$ cat src/rtl/tone_pkg.sv
// Shared tone definitions: period width common with the square-wave generator,
// detector state encoding and the saturated counter value.
package tone_pkg;
    localparam int TONE_WIDTH = 12;
    localparam int TONE_MAX   = (1 << TONE_WIDTH) - 1;

    typedef enum logic [1:0] {IDLE, ARMED, MEASURE} tone_state_e;
endpackage

$ cat src/rtl/tone_detector_if.sv
// Tone detector bus: wave/enable toward the detector, measurement and status back.
interface tone_detector_if
    import tone_pkg::*;
#(
    parameter int WIDTH = TONE_WIDTH
);
    logic             wave_in;
    logic             enable;
    logic [WIDTH-1:0] period_out;
    logic             valid;
    logic             locked;
    logic             no_tone;

    modport master (output wave_in, enable, input period_out, valid, locked, no_tone);
    modport slave  (input wave_in, enable, output period_out, valid, locked, no_tone);
endinterface

$ cat src/rtl/sync_edge_det.sv
// Synchronizes the asynchronous wave input and flags every toggle (both polarities)
// as a one-cycle pulse.
module sync_edge_det #(
    parameter int SYNC_STAGES = 2
) (
    input  logic clk,
    input  logic rst_n,
    input  logic din,
    output logic edge_p
);
    logic [SYNC_STAGES-1:0] sync_q;
    logic                   sync_d1;

    always_ff @(posedge clk or negedge rst_n) begin
        if (!rst_n) begin
            sync_q  <= '0;
            sync_d1 <= 1'b0;
        end else begin
            sync_q  <= {sync_q[SYNC_STAGES-2:0], din};
            sync_d1 <= sync_q[SYNC_STAGES-1];
        end
    end

    assign edge_p = sync_q[SYNC_STAGES-1] ^ sync_d1;
endmodule

$ cat src/rtl/tone_detector.sv
// Measures the toggle-to-toggle interval of a square wave and reports it in the
// generator's period encoding (interval minus one), with match/lock and no-tone status.
module tone_detector
    import tone_pkg::*;
#(
    parameter int WIDTH       = TONE_WIDTH,
    parameter int SYNC_STAGES = 2,
    parameter int MATCH_TOL   = 1,
    parameter int LOCK_COUNT  = 2
) (
    input logic            clk,
    input logic            rst_n,
    tone_detector_if.slave bus
);
    localparam logic [WIDTH-1:0] MAX = '1;
    localparam int               MCW = $clog2(LOCK_COUNT + 1);

    tone_state_e      state;
    logic [WIDTH-1:0] cnt, prev, diff, period_out;
    logic [MCW-1:0]   match_cnt, mc_inc;
    logic             have_prev, valid, locked, no_tone, edge_p, is_match;

    sync_edge_det #(.SYNC_STAGES(SYNC_STAGES)) u_sync (
        .clk   (clk),
        .rst_n (rst_n),
        .din   (bus.wave_in),
        .edge_p(edge_p)
    );

    // prev is meaningless until one full interval has been measured in this run
    assign diff     = (cnt >= prev) ? cnt - prev : prev - cnt;
    assign is_match = have_prev && (diff <= WIDTH'(MATCH_TOL));
    assign mc_inc   = (match_cnt == MCW'(LOCK_COUNT)) ? match_cnt : match_cnt + 1'b1;

    always_ff @(posedge clk or negedge rst_n) begin
        if (!rst_n) begin
            state      <= IDLE;
            cnt        <= '0;
            prev       <= '0;
            have_prev  <= 1'b0;
            match_cnt  <= '0;
            period_out <= '0;
            valid      <= 1'b0;
            locked     <= 1'b0;
            no_tone    <= 1'b0;
        end else begin
            valid <= 1'b0;
            if (!bus.enable) begin
                state     <= IDLE;
                cnt       <= '0;
                match_cnt <= '0;
                have_prev <= 1'b0;
                locked    <= 1'b0;
                no_tone   <= 1'b0;
            end else begin
                case (state)
                    IDLE: begin
                        state <= ARMED;
                        cnt   <= '0;
                    end
                    ARMED: begin
                        if (edge_p) begin
                            state     <= MEASURE;
                            cnt       <= '0;
                            have_prev <= 1'b0;
                            match_cnt <= '0;
                        end else if (cnt == MAX) begin
                            no_tone <= 1'b1;
                        end else begin
                            cnt <= cnt + 1'b1;
                        end
                    end
                    MEASURE: begin
                        // an edge on the saturating cycle still reports MAX
                        if (edge_p) begin
                            period_out <= cnt;
                            valid      <= 1'b1;
                            prev       <= cnt;
                            have_prev  <= 1'b1;
                            cnt        <= '0;
                            no_tone    <= 1'b0;
                            if (is_match) begin
                                match_cnt <= mc_inc;
                                if (mc_inc == MCW'(LOCK_COUNT)) locked <= 1'b1;
                            end else begin
                                match_cnt <= '0;
                                locked    <= 1'b0;
                            end
                        end else if (cnt == MAX) begin
                            state     <= ARMED;
                            no_tone   <= 1'b1;
                            locked    <= 1'b0;
                            match_cnt <= '0;
                        end else begin
                            cnt <= cnt + 1'b1;
                        end
                    end
                    default: state <= IDLE;
                endcase
            end
        end
    end

    assign bus.period_out = period_out;
    assign bus.valid      = valid;
    assign bus.locked     = locked;
    assign bus.no_tone    = no_tone;
endmodule
$ cat src/flat_wrapper.sv
// flat-port wrapper written by rule: the top's interface ports become plain ports
module tone_detector_flat import tone_pkg::*;
#(
    parameter int WIDTH       = TONE_WIDTH,
    parameter int SYNC_STAGES = 2,
    parameter int MATCH_TOL   = 1,
    parameter int LOCK_COUNT  = 2
)
  (clk, rst_n, bus_wave_in, bus_enable, bus_period_out, bus_valid, bus_locked, bus_no_tone);
  tone_detector_if #(.WIDTH(WIDTH)) bus_i ();
  input logic clk;
  input logic rst_n;
  input wire logic [$bits(bus_i.wave_in)-1:0] bus_wave_in;
  input wire logic [$bits(bus_i.enable)-1:0] bus_enable;
  output wire logic [$bits(bus_i.period_out)-1:0] bus_period_out;
  output wire logic [$bits(bus_i.valid)-1:0] bus_valid;
  output wire logic [$bits(bus_i.locked)-1:0] bus_locked;
  output wire logic [$bits(bus_i.no_tone)-1:0] bus_no_tone;
  assign bus_i.wave_in = bus_wave_in;
  assign bus_i.enable = bus_enable;
  assign bus_period_out = bus_i.period_out;
  assign bus_valid = bus_i.valid;
  assign bus_locked = bus_i.locked;
  assign bus_no_tone = bus_i.no_tone;
  tone_detector #(.WIDTH(WIDTH), .SYNC_STAGES(SYNC_STAGES), .MATCH_TOL(MATCH_TOL), .LOCK_COUNT(LOCK_COUNT)) u_core (.clk(clk), .rst_n(rst_n), .bus(bus_i));
endmodule
$ cat config.mk
export PLATFORM = asap7
export DESIGN_NAME = tone_detector_flat
export DESIGN_NICKNAME = d
export VERILOG_FILES = /design/src/rtl/tone_pkg.sv /design/src/rtl/tone_detector_if.sv /design/src/rtl/sync_edge_det.sv /design/src/rtl/tone_detector.sv /design/src/flat_wrapper.sv
export SDC_FILE = /design/constraint.sdc
export NUM_CORES = 1
export LEC_CHECK = 0
export BUFFER_PORTS_ARGS = -buffer_cell BUFx2_ASAP7_75t_R
export CORE_ASPECT_RATIO = 1.1
export CORE_MARGIN = 1
export CORE_UTILIZATION = 26
export CORNER = BC
export DETAILED_ROUTE_END_ITERATION = 7
export GPL_TIMING_DRIVEN = 0
export PLACE_DENSITY = 0.47
export SLEW_MARGIN = 10
export SYNTH_ARGS = -nofsm -noshare
export SYNTH_HDL_FRONTEND = slang
export SYNTH_SLANG_ARGS = --single-unit
export TNS_END_PERCENT = 50
$ cat constraint.sdc
# times in ps, capacitances in fF
create_clock -name clk -period 600 [get_ports clk]
set_input_delay 90 -clock clk [delete_from_list [all_inputs] [get_ports clk]]
set_output_delay 90 -clock clk [all_outputs]
set_load 2 [all_outputs]
## Yosys cells after proc, flatten, opt, wreduce, memory -nomap -nowiden

Cells that the tools add are included.

| word-level totals | value |
|---|---|
| flip-flop bits (word level) | 35 |
| input port bits | 4 |

| operators by class | value |
|---|---|
| add/subtract/negate cells | 4 |
| $lt $le $gt $ge | 2 |
| eq/ne operators | 17 |
| multiplexer cells | 35 |
| bitwise gates (word level) | 1 |
| reductions and logical operators | 10 |

Operators by type and width:

| cell | number |
|---|---|
| $mux W12 | 4 |
| $pmux W12 S2 | 1 |
| $sub A12 B12 Y12 | 2 |
| $mux W2 | 10 |
| $mux W1 | 16 |
| $reduce_and A3 Y1 | 5 |
| $add A12 B1 Y12 const B | 1 |
| $eq A12 B12 Y1 const B | 1 |
| $ge A12 B12 Y1 | 1 |
| $le A12 B1 Y1 const B | 1 |
| $ne A3 B2 Y1 const B | 4 |
| $eq A2 B2 Y1 const B | 3 |
| $ne A3 B1 Y1 const B | 2 |
| $ne A3 B3 Y1 const B | 2 |
| $pmux W2 S3 | 1 |
| $ne A4 B2 Y1 const B | 1 |
| $ne A4 B3 Y1 const B | 1 |
| $ne A4 B4 Y1 const B | 1 |
| $pmux W1 S2 | 2 |
| $pmux W2 S2 | 1 |
| $reduce_and A2 Y1 | 2 |
| $add A2 B1 Y2 const B | 1 |
| $eq A2 B1 Y1 const B | 1 |
| $logic_not A2 Y1 | 1 |
| 4 further kinds | 4 |

## Depth between registers and ports, before layout

Gate-level depths: netlist of the first run.

| depth | value |
|---|---|
| word-level depth | 8 |
| gate-level depth with buffers | 12 |

## Hierarchy

Synthesis of the first run repeated with hierarchy kept, for this count alone.

| second synthesis, totals | value |
|---|---|
| cell total of the unflattened synthesis | 358 |
| area, all modules | 45.067 sq um |

Modules (own cells, without submodules):

| module | instances | cells an instance | area each (sq um) | sequential area each (sq um) |
|---|---|---|---|---|
| tone_detector | 1 | 351 | 43.623 | 12.131 |
| sync_edge_det | 1 | 7 | 1.443 | 1.137 |

## Worst setup path before layout of the first run

Ideal clock, no wire load.

| timing | value |
|---|---|
| kind | reg-to-reg |
| start | reg u_core.cnt[7] |
| end | reg u_core.match_cnt[0] |
| library setup time | 14.6 ps |
| data arrival time | 299.2 ps |
| setup slack | 286.2 ps |
| stages on the path, launching flop included | 12 |
| path through | DFFASRHQNx1 > BUFx6f > XNOR2x2 > AND2x2 > AO32x1 > OR3x1 > OA211x2 > AO21x1 > XOR2x2 > AND5x1 > AND5x1 > AO21x2 |

| on the way | value |
|---|---|
| longest elaborated chain between the ends | 8 |

Ends and longest elaborated chain:

| element | line | source |
|---|---|---|
| start, declared | tone_detector.sv:19 | `logic [WIDTH-1:0] cnt, prev, diff, period_out;` |
| start signal, assigned | tone_detector.sv:70 | `cnt <= cnt + 1'b1;` |
| start signal, assigned | tone_detector.sv:95 | `cnt <= cnt + 1'b1;` |
| $sub A12 B12 Y12 or $ge A12 B12 Y1 (tied branches) | tone_detector.sv:31 | `assign diff = (cnt >= prev) ? cnt - prev : prev - cnt;` |
| $mux W12 | tone_detector.sv:31 |  |
| $le A12 B1 Y1 | tone_detector.sv:32 | `assign is_match = have_prev && (diff <= WIDTH'(MATCH_TOL));` |
| $logic_and A1 B1 Y1 | tone_detector.sv:32 |  |
| $mux W2 | tone_detector.sv:82 | `if (is_match) begin` |
| $mux W2 | tone_detector.sv:75 | `if (edge_p) begin` |
| $pmux W2 S2 | tone_detector.sv:56 | `case (state)` |
| $mux W2 | tone_detector.sv:48 | `if (!bus.enable) begin` |
| end signal, assigned | tone_detector.sv:83 | `match_cnt <= mc_inc;` |
| end, declared | tone_detector.sv:20 | `logic [MCW-1:0] match_cnt, mc_inc;` |

Several ways; a longest one is shown, not always the timed one.
A chain may end at the register's enable or synchronous reset.

## Final worst setup path of the first run

| timing | value |
|---|---|
| start | reg u_core.cnt[0] |
| end | reg u_core.cnt[6] |

| on the way | value |
|---|---|
| longest elaborated chain between the ends | 5 |

Ends and longest elaborated chain:

| element | line | source |
|---|---|---|
| $add A12 B1 Y12 | tone_detector.sv:70, tone_detector.sv:95 |  |
| $mux W12 | tone_detector.sv:67, tone_detector.sv:89 |  |
| $mux W12 | tone_detector.sv:62 | `if (edge_p) begin` |
| $pmux W12 S2 | tone_detector.sv:56 |  |
| $mux W12 | tone_detector.sv:48 |  |

Several ways; a longest one is shown, not always the timed one. The select of a mux whose other input is x is not followed.

==> impl_metrics.json, run 1 <==
{
  "status": "complete, no violations",
  "finalMaxSlewViolations": 0,
  "max_slew_margin_pct": 62.3,
  "finalCritPeriodShare_pct": 56.7,
  "tightest_slew_ps": 121,
  "m3_length_um": 536,
  "setup_viol": 0,
  "synth_xor_area_share_pct": 8.51,
  "io_pins": 19,
  "cts.sink_count": 35,
  "route.m4.wl_um": 41,
  "yosysWarnings": 1,
  "cts_max_level": 2,
  "ys_ff_latch": 35,
  "wire_per_inst_um": 2.04,
  "fillers": 845,
  "rsz0062_at_grt": "false",
  "synth.most_common_cell": "AO21x1",
  "yosysUniqueCellTypes": 39,
  "drv_cap": 0,
  "syn_area_um2": 45.2,
  "p_leak_nw": 30.3,
  "die-area_um2": 231,
  "io_buffer_count": 18,
  "r2r_slack_ps": 260,
  "worstPathMaxFanout": 9,
  "gr-total-overflow": 0,
  "cts_setup_buffers": 0,
  "detail-route-antenna-nets": 0,
  "cp-start-kind": "register",
  "top_layer_used": "M5",
  "clk_latency_ps": 42,
  "routed_wirelength_um": 1050,
  "via_count": 3455,
  "cts_made_buffers": 5,
  "critical_path_class": "register to register",
  "finalCriticalPeriod_ps": 340,
  "fmax_ghz": 2.94,
  "cts_tree": "built",
  "clk_path_buf_depth": 2,
  "synth_top_area_share_pct": 29.3,
  "synth_ff_type": "DFFASRHQNx1",
  "drt_iter0_markers": 86,
  "drive_gt1_share_pct": 38.6,
  "crit_arrival_ps": 370,
  "start_util_pct": 26.7,
  "p_total_mw": 0.524,
  "wl_m2_um": 447,
  "first_pass_iters": 3,
  "ff2ff_path_depth": 10,
  "die_w_um": 14.6,
  "reg2reg_to": "u_core.cnt[6]",
  "die_h_um": 15.8,
  "stdcell_count": 514,
  "crit_path_end_kind": "register",
  "critPathLaunch": "u_core.cnt[0]",
  "area_growth_pct": 14.7,
  "cts_resized": 0,
  "synthArstFlopShare_pct": 100,
  "hpwl_um": 801,
  "grt_pass1_vias": 3130,
  "synthTopCellsByCount": "AO21x1 (37), DFFASRHQNx1 (35), INVx1 (35)",
  "avgSynthCellArea_um2": 0.128,
  "root_buffer": "BUFx4",
  "drcViolationCount": 0,
  "clk_pin_slew_ps": 17,
  "required_ps": 630,
  "min_path_type": "register to register",
  "grt_use_total_pct": 5.61,
  "grt_max_degree": 36,
  "avgViaCountPerCell": 6.72,
  "yosys-top-cells-area": "DFFASRHQNx1 (29%), AO21x1 (7.2%), XNOR2x2 (6.4%)",
  "seq_area_frac_synth_pct": 29.3,
  "fin_tns_setup_ps": 0,
  "synth_compound_area_share_pct": 29.8,
  "cp-endpoint": "u_core.cnt[6]",
  "grt_pass1_wl_um": 1620,
  "final-hold-violation-count": 0,
  "diodes": 0,
  "fin_nets": 417,
  "r2r_start": "u_core.cnt[0]",
  "synth_top_area_cell": "DFFASRHQNx1",
  "core-area_um2": 169,
  "stdcell_area_um2": 51.9,
  "post_dp_cell_area_um2": 50.9,
  "yosys.area_share.simple_pct": 23.5,
  "gp_congestion": 0.579,
  "cellPowerDensity_mw_per_mm2": 10100,
  "fp-row-count": 50,
  "netlist_instances": 354,
  "skew_ps": 3.01,
  "cts_hold_buffers": 0,
  "ir_worst_vdd_mv": 1.87,
  "synth_comb_area_leader": "compound AO/OA/AOI/OAI gates",
  "hold_ws_ps": 31.4,
  "synthAdderAreaFrac_pct": 1.45,
  "place_inst": 506
}
stage by stage:
stage	setup slack (ps)	utilization [%]
floorplan	286	-
global placement	265	30.1
detailed placement	265	30.1
CTS	263	30.7
global route	252	30.7
finish	260	30.7
critical path, stage by stage, from the launching register on:
cell         delay (ps)
DFFASRHQNx1          59
OR2x2                30
OR4x1                38
OR3x1                32
OR4x1                39
MAJx2                27
NOR2x2               18
OR3x2                22
OR3x2                18
OR3x2                16
AND3x2               20
final cells by class:
type / count / area [um^2] / area share (%)
clock inverter: 1 / 0.0875 / 0.169
clock buffer: 7 / 0.860 / 1.66
multi-input combinational: 263 / 28.6 / 55.2
tap: 100 / 2.92 / 5.62
inverter: 38 / 1.71 / 3.29
tie: 35 / 1.53 / 2.95
timing repair buffer: 18 / 1.31 / 2.53
sequential: 35 / 13.3 / 25.6
buffer: 17 / 1.59 / 3.06
worst min-delay path by stage:
stage / start / endpoint / slack, ps / cells past startpoint
floorplan: u_core.u_sync.sync_q[0] / u_core.u_sync.sync_q[1] / 31 / 1
global placement: u_core.u_sync.sync_q[0] / u_core.u_sync.sync_q[1] / 31 / 1
detailed placement: u_core.u_sync.sync_q[0] / u_core.u_sync.sync_q[1] / 32 / 1
CTS: u_core.u_sync.sync_q[0] / u_core.u_sync.sync_q[1] / 32 / 1
global route: u_core.u_sync.sync_q[0] / u_core.u_sync.sync_q[1] / 32 / 1
finish: u_core.u_sync.sync_q[0] / u_core.u_sync.sync_q[1] / 31 / 1
cells in the final DEF, fill, tap and decap left out, types with 8 or more instances in the layout:
| master | instances |
|---|---|
| AOI21x1 | 8 |
| OR2x2 | 10 |
| INVx1 | 35 |
| AND2x2 | 19 |
| BUFx2 | 25 |
| NAND2x1 | 27 |
| NOR2x1 | 11 |
| TIEHIx1 | 35 |
| OA211x2 | 18 |
| XNOR2x2 | 18 |
| AO21x1 | 37 |
| OA21x2 | 27 |
| AND3x1 | 12 |
| DFFASRHQNx1 | 35 |
metal layers:
layer  vias up  GRT usage (%)
M3         122           12.1
M5           0           1.48
M2        1983           12.7
M6           0              0
M1        1332              -
M7           -              0
M4          18          0.811
power breakdown:
part	leakage, nW	total [mW]	switching (mW)	internal (mW)
Clock	0.750	0.0687	0.0328	0.0359
Combinational	25.8	0.348	0.169	0.179
Sequential	3.76	0.108	0.0198	0.0877
Total	30.3	0.524	0.222	0.303
cells by family (layout without fill, tap and decap cells):
group | Yosys count | in the layout
AOI/OAI and AO/OA | 121 | 121
and+or+nand+nor | 113 | 113
adders and majority gates | 5 | 5
DFF | 35 | 35
buffers and inverters | 55 | 81
xor gates and xnor gates | 24 | 24
other | 1 | 35
registers in the layout (all words and copies together), names as in the netlist:
name,flops
u_core.u_sync.sync_q,2
u_core.prev,12
u_core.cnt,12
u_core.state,2
u_core.bus.locked,1
u_core.have_prev,1
u_core.bus.no_tone,1
u_core.match_cnt,2
u_core.u_sync.sync_d1,1
u_core.bus.valid,1
(Power assumes the default switching activity.)
==> run 2, diff against run 1 <==
- clock period: 600 -> 330 ps (I/O delays scaled with it)
==> run 2 against run 1 <==
Cell count is 1.9% higher. Clock skew is 0.073 ps higher. Worst setup slack worse by 250 ps. Wire length is 1.1% higher. Worst hold slack worse by 27 ps. Clock-buffer cell count stayed put. Sequential power is 80% higher. Die area stayed put. Critical path type unchanged. Critical endpoint is now u_core.match_cnt[0].
==> impl_metrics.json, run 2 (synthesis gave the netlist of run 1 again) <==
{
  "status": "complete, no violations",
  "die-area_um2": 231,
  "p_clk_share_pct": 12.7,
  "die_h_um": 15.8,
  "crit_arrival_ps": 355,
  "drt_iter0_markers": 76,
  "place_ws_ps": -4.70,
  "area_growth_pct": 17.9,
  "drcViolationCount": 0,
  "die_w_um": 14.6,
  "min_path_type": "primary input to register",
  "grt_pass1_wl_um": 1630,
  "gp_congestion": 0.579,
  "p_total_mw": 0.984,
  "required_ps": 360,
  "cp-start-kind": "register",
  "first_pass_iters": 3,
  "final-hold-violation-count": 0,
  "finalMaxSlewViolations": 0,
  "seq_power_share_pct": 19.7,
  "setup_viol": 0,
  "fillers": 844,
  "clk_latency_ps": 42,
  "crit_path_end_kind": "register",
  "clk_path_buf_depth": 2,
  "cts_max_level": 2,
  "final_cell_mix": "AO21x1 (36), DFFASRHQNx1 (35), TIEHIx1 (35)",
  "grt_pass1_vias": 3144,
  "cts_hold_buffers": 0,
  "fmax_ghz": 3.07,
  "wire_per_inst_um": 2.02,
  "p_leak_nw": 32.1,
  "mostFrequentLayoutCell": "AO21x1",
  "grt_use_total_pct": 5.65,
  "sw_frac_of_total_pct": 42.1,
  "clk_pin_slew_ps": 18,
  "drive_gt1_share_pct": 41.3,
  "fin_ws_ps": 4.75,
  "worstPathMaxFanout": 7,
  "fin_nets": 427,
  "diodes": 0,
  "skew_ps": 3.09,
  "p_comb_share_pct": 67.6,
  "stdcell_count": 524,
  "start_util_pct": 26.7,
  "cts_made_buffers": 5,
  "finalCriticalPeriod_ps": 325,
  "top_regs": "u_core.cnt: 12 flops, u_core.prev: 12 flops",
  "avgViaCountPerCell": 6.73,
  "cts_tree": "built",
  "gr-total-overflow": 0,
  "hold_ws_ps": 4.82,
  "routed_wirelength_um": 1060,
  "grt_max_degree": 36,
  "critical_path_class": "register to register",
  "via_count": 3525,
  "intPower_mw": 0.570,
  "io_pins": 19,
  "core-area_um2": 169,
  "drv_cap": 0,
  "max_slew_margin_pct": 62.2,
  "root_buffer": "BUFx4",
  "fp-row-count": 50,
  "switchingPower_mw": 0.414,
  "detail-route-antenna-nets": 0,
  "io_buffer_count": 18,
  "finalCritPeriodShare_pct": 98.6,
  "cellPowerDensity_mw_per_mm2": 18400,
  "ir_worst_vdd_mv": 3.44,
  "cts.sink_count": 35,
  "place_inst": 506,
  "hpwl_um": 801,
  "tightest_slew_ps": 121
}
-- run 2: worst max-delay path, cell delays in order, from the launching register on --
cell and delay, ps:
DFFASRHQNx1 44, BUFx6f 16, XNOR2x2 30, AND2x4 16, AO32x1 30, OR3x1 30, OA211x2 24, AO21x1 17
XOR2x2 25, AND5x2 32, AND5x1 31, AO21x2 15
-- run 2: through the flow --
stage	util [%]	area [um^2]	TNS, ps
after floorplan	-	46.7	0
after global placement	30.1	50.9	-9.42
after detailed placement	30.1	50.9	-8.45
after CTS	30.8	52.1	-0.929
after global routing	31.5	53.3	-0.275
final	31.5	53.3	0
-- run 2: worst paths after layout --
| kind | cells past startpoint | start | slack, ps | to |
|---|---|---|---|---|
| worst max register to register | 11 | u_core.cnt[6] | 5 | u_core.match_cnt[0] |
| worst min register to register | 1 | u_core.u_sync.sync_q[0] | 31 | u_core.u_sync.sync_q[1] |
| worst min-delay path | 1 | bus_wave_in | 5 | u_core.u_sync.sync_q[0] |
| worst max-delay path | 11 | u_core.cnt[6] | 5 | u_core.match_cnt[0] |
| max in group asynchronous | 1 | rst_n | 278 | u_core.bus.no_tone |
| min in group asynchronous | 1 | rst_n | 25 | u_core.cnt[5] |
-- run 2: power groups by stage --
stage          sequential (mW)  clock [mW]  combinational [mW]
6_report                 0.194       0.125               0.665
5_1_grt                  0.197       0.132               0.693
4_1_cts                  0.195       0.128               0.637
3_5_place_dp             0.199           0               0.635
3_3_place_gp             0.199           0               0.633
2_1_floorplan            0.194           0               0.544
-- run 2: what timing repair did --
item / CTS / global route
endpoints found under the setup margin: 3 / 5
pin swaps: 1 / 10
resized for setup: 0 / 8
setup buffers: 2 / 8
-- run 2: per-layer routing --
layer / routed length, um / vias up / track usage (%)
M4: 44 / 16 / 0.811
M1: - / 1352 / -
M6: 0 / 0 / 0
M2: 446 / 2033 / 12.7
M7: 0 / - / 0
M5: 22 / 0 / 1.48
M3: 546 / 124 / 12.2
-- run 2: area by class of cell --
cell class | instances | area, um^2 | share of cell area [%]
plain buffers | 17 | 1.71 | 3.20
clock buffers | 7 | 0.860 | 1.61
clock inverters | 1 | 0.0875 | 0.164
inverters | 38 | 1.72 | 3.23
multi-input cells | 263 | 29.1 | 54.5
flip-flops and latches | 35 | 13.3 | 24.9
well taps | 100 | 2.92 | 5.47
tie cells | 35 | 1.53 | 2.87
repair buffers | 28 | 2.19 | 4.10
==> run 3, diff against run 2 <==
- MAX_ROUTING_LAYER: default -> M5
==> run 3 against run 2 <==
Wire length did not move. Worst setup slack barely moved. Cell count did not move. Maximum frequency barely moved. Critical path depth did not move. Via count fell by 1.2%. Clock skew fell by 0.21 ps. Worst hold slack got worse by 0.093 ps. Largest power group unchanged. Largest cell class unchanged.
==> impl_metrics.json, run 3 (synthesis gave the netlist of run 1 again) <==
{
  "cts_made_buffers": 5,
  "grt_pass1_wl_um": 1630,
  "intPower_mw": 0.570,
  "gr-total-overflow": 0,
  "p_leak_nw": 32.1,
  "finalMaxSlewViolations": 0,
  "die_w_um": 14.6,
  "ir_worst_vdd_mv": 3.44,
  "fmax_ghz": 3.07,
  "die_h_um": 15.8,
  "fin_nets": 427,
  "drv_cap": 0,
  "grt_pass1_vias": 3136,
  "switchingPower_mw": 0.414,
  "final-hold-violation-count": 0,
  "avgViaCountPerCell": 6.65,
  "tightest_slew_ps": 120,
  "finalCritPeriodShare_pct": 98.6,
  "drcViolationCount": 0,
  "final_cell_mix": "AO21x1 (36), DFFASRHQNx1 (35), TIEHIx1 (35)",
  "status": "complete, no violations",
  "finalCriticalPeriod_ps": 325,
  "detail-route-antenna-nets": 0,
  "clk_pin_slew_ps": 18,
  "setup_viol": 0,
  "die-area_um2": 231,
  "clk_path_buf_depth": 2,
  "start_util_pct": 26.7,
  "grt_use_total_pct": 7.35,
  "sw_frac_of_total_pct": 42.1,
  "wire_per_inst_um": 2.02,
  "worstPathMaxFanout": 7,
  "cts_hold_buffers": 0,
  "drive_gt1_share_pct": 41.3,
  "required_ps": 359,
  "area_growth_pct": 17.9,
  "min_path_type": "primary input to register",
  "seq_power_share_pct": 19.7,
  "max_slew_margin_pct": 62.5,
  "skew_ps": 2.87,
  "fillers": 844,
  "root_buffer": "BUFx4",
  "routed_wirelength_um": 1060,
  "cellPowerDensity_mw_per_mm2": 18400,
  "top_regs": "u_core.cnt: 12 flops, u_core.prev: 12 flops",
  "p_comb_share_pct": 67.6,
  "cts.sink_count": 35,
  "mostFrequentLayoutCell": "AO21x1",
  "cts_tree": "built",
  "post_dp_cell_area_um2": 50.9,
  "io_pins": 19,
  "cts_max_level": 2,
  "fp-row-count": 50,
  "stdcell_area_um2": 53.3,
  "first_pass_iters": 3,
  "crit_arrival_ps": 355,
  "grt_max_degree": 36,
  "p_total_mw": 0.984,
  "core-area_um2": 169,
  "hpwl_um": 801,
  "critical_path_class": "register to register",
  "via_count": 3482,
  "io_buffer_count": 18,
  "gp_congestion": 0.614,
  "drt_iter0_markers": 71,
  "clk_latency_ps": 42,
  "diodes": 0,
  "crit_path_end_kind": "register",
  "cp-start-kind": "register",
  "p_clk_share_pct": 12.7
}
==> run 3: cell counts in the layout (fill, tap and decap cells not counted) <==
Identical to the previous run, type by type.
==> run 3: power by group through the flow <==
stage	clock network [mW]	registers [mW]	logic, mW
finish	0.125	0.194	0.665
global route	0.132	0.197	0.693
CTS	0.128	0.195	0.637
detailed placement	0	0.199	0.635
global placement	0	0.199	0.633
floorplan	0	0.194	0.544
==> run 3: per-layer routing <==
layer | track usage [%] | vias to the layer above | wire length, um
M1 | - | 1352 | -
M2 | 12.8 | 1990 | 450
M3 | 12.1 | 122 | 541
M4 | 0.690 | 18 | 43
M5 | 1.58 | 0 | 25
M6 | - | 0 | 0
M7 | - | - | 0
==> run 3: worst paths after layout <==
check | startpoint | endpoint | slack (ps) | depth (start not counted)
max in group asynchronous | rst_n | u_core.cnt[11] | 279 | 1
worst min register to register | u_core.u_sync.sync_q[0] | u_core.u_sync.sync_q[1] | 31 | 1
min in group asynchronous | rst_n | u_core.cnt[5] | 25 | 1
worst max-delay path | u_core.cnt[6] | u_core.match_cnt[0] | 5 | 11
worst min-delay path | bus_wave_in | u_core.u_sync.sync_q[0] | 5 | 1
worst max register to register | u_core.cnt[6] | u_core.match_cnt[0] | 5 | 11
==> run 3: what timing repair did <==
action                     CTS  global route
setup endpoints to repair    3             5
gates resized for setup      0             8
cloned                       0             0
pin swaps                    1            10
setup buffers                2             8
==> run 3: critical path, cell delays in order (launching register included) <==
cell and delay, ps:
DFFASRHQNx1 44, BUFx6f 16, XNOR2x2 30, AND2x4 16, AO32x1 30, OR3x1 29
OA211x2 24, AO21x1 17, XOR2x2 25, AND5x2 32, AND5x1 31, AO21x2 15
==> run 3: cell type report <==
cell class / count / area, um^2 / area share [%]
flip-flops and latches: 35 / 13.3 / 24.9
plain buffers: 17 / 1.71 / 3.20
multi-input cells: 263 / 29.1 / 54.5
clock buffers: 7 / 0.860 / 1.61
well taps: 100 / 2.92 / 5.47
inverters: 38 / 1.72 / 3.23
clock inverters: 1 / 0.0875 / 0.164
tie cells: 35 / 1.53 / 2.87
repair buffers: 28 / 2.19 / 4.10
==> run 3: through the flow <==
| stage | utilization [%] | setup WS (ps) | instances | TNS, ps | hold WS [ps] |
|---|---|---|---|---|---|
| 3_3_place_gp | 30.1 | -5.25 | 506 | -9.57 | 31.1 |
| 6_report | 31.5 | 4.74 | 524 | 0 | 4.73 |
| 5_1_grt | 31.5 | -0.304 | 524 | -0.304 | 1.62 |
| 3_5_place_dp | 30.1 | -4.78 | 506 | -8.60 | 31.6 |
| 4_1_cts | 30.8 | -0.994 | 516 | -0.994 | 3.30 |
| 2_1_floorplan | - | 16.2 | 388 | 0 | 30.8 |
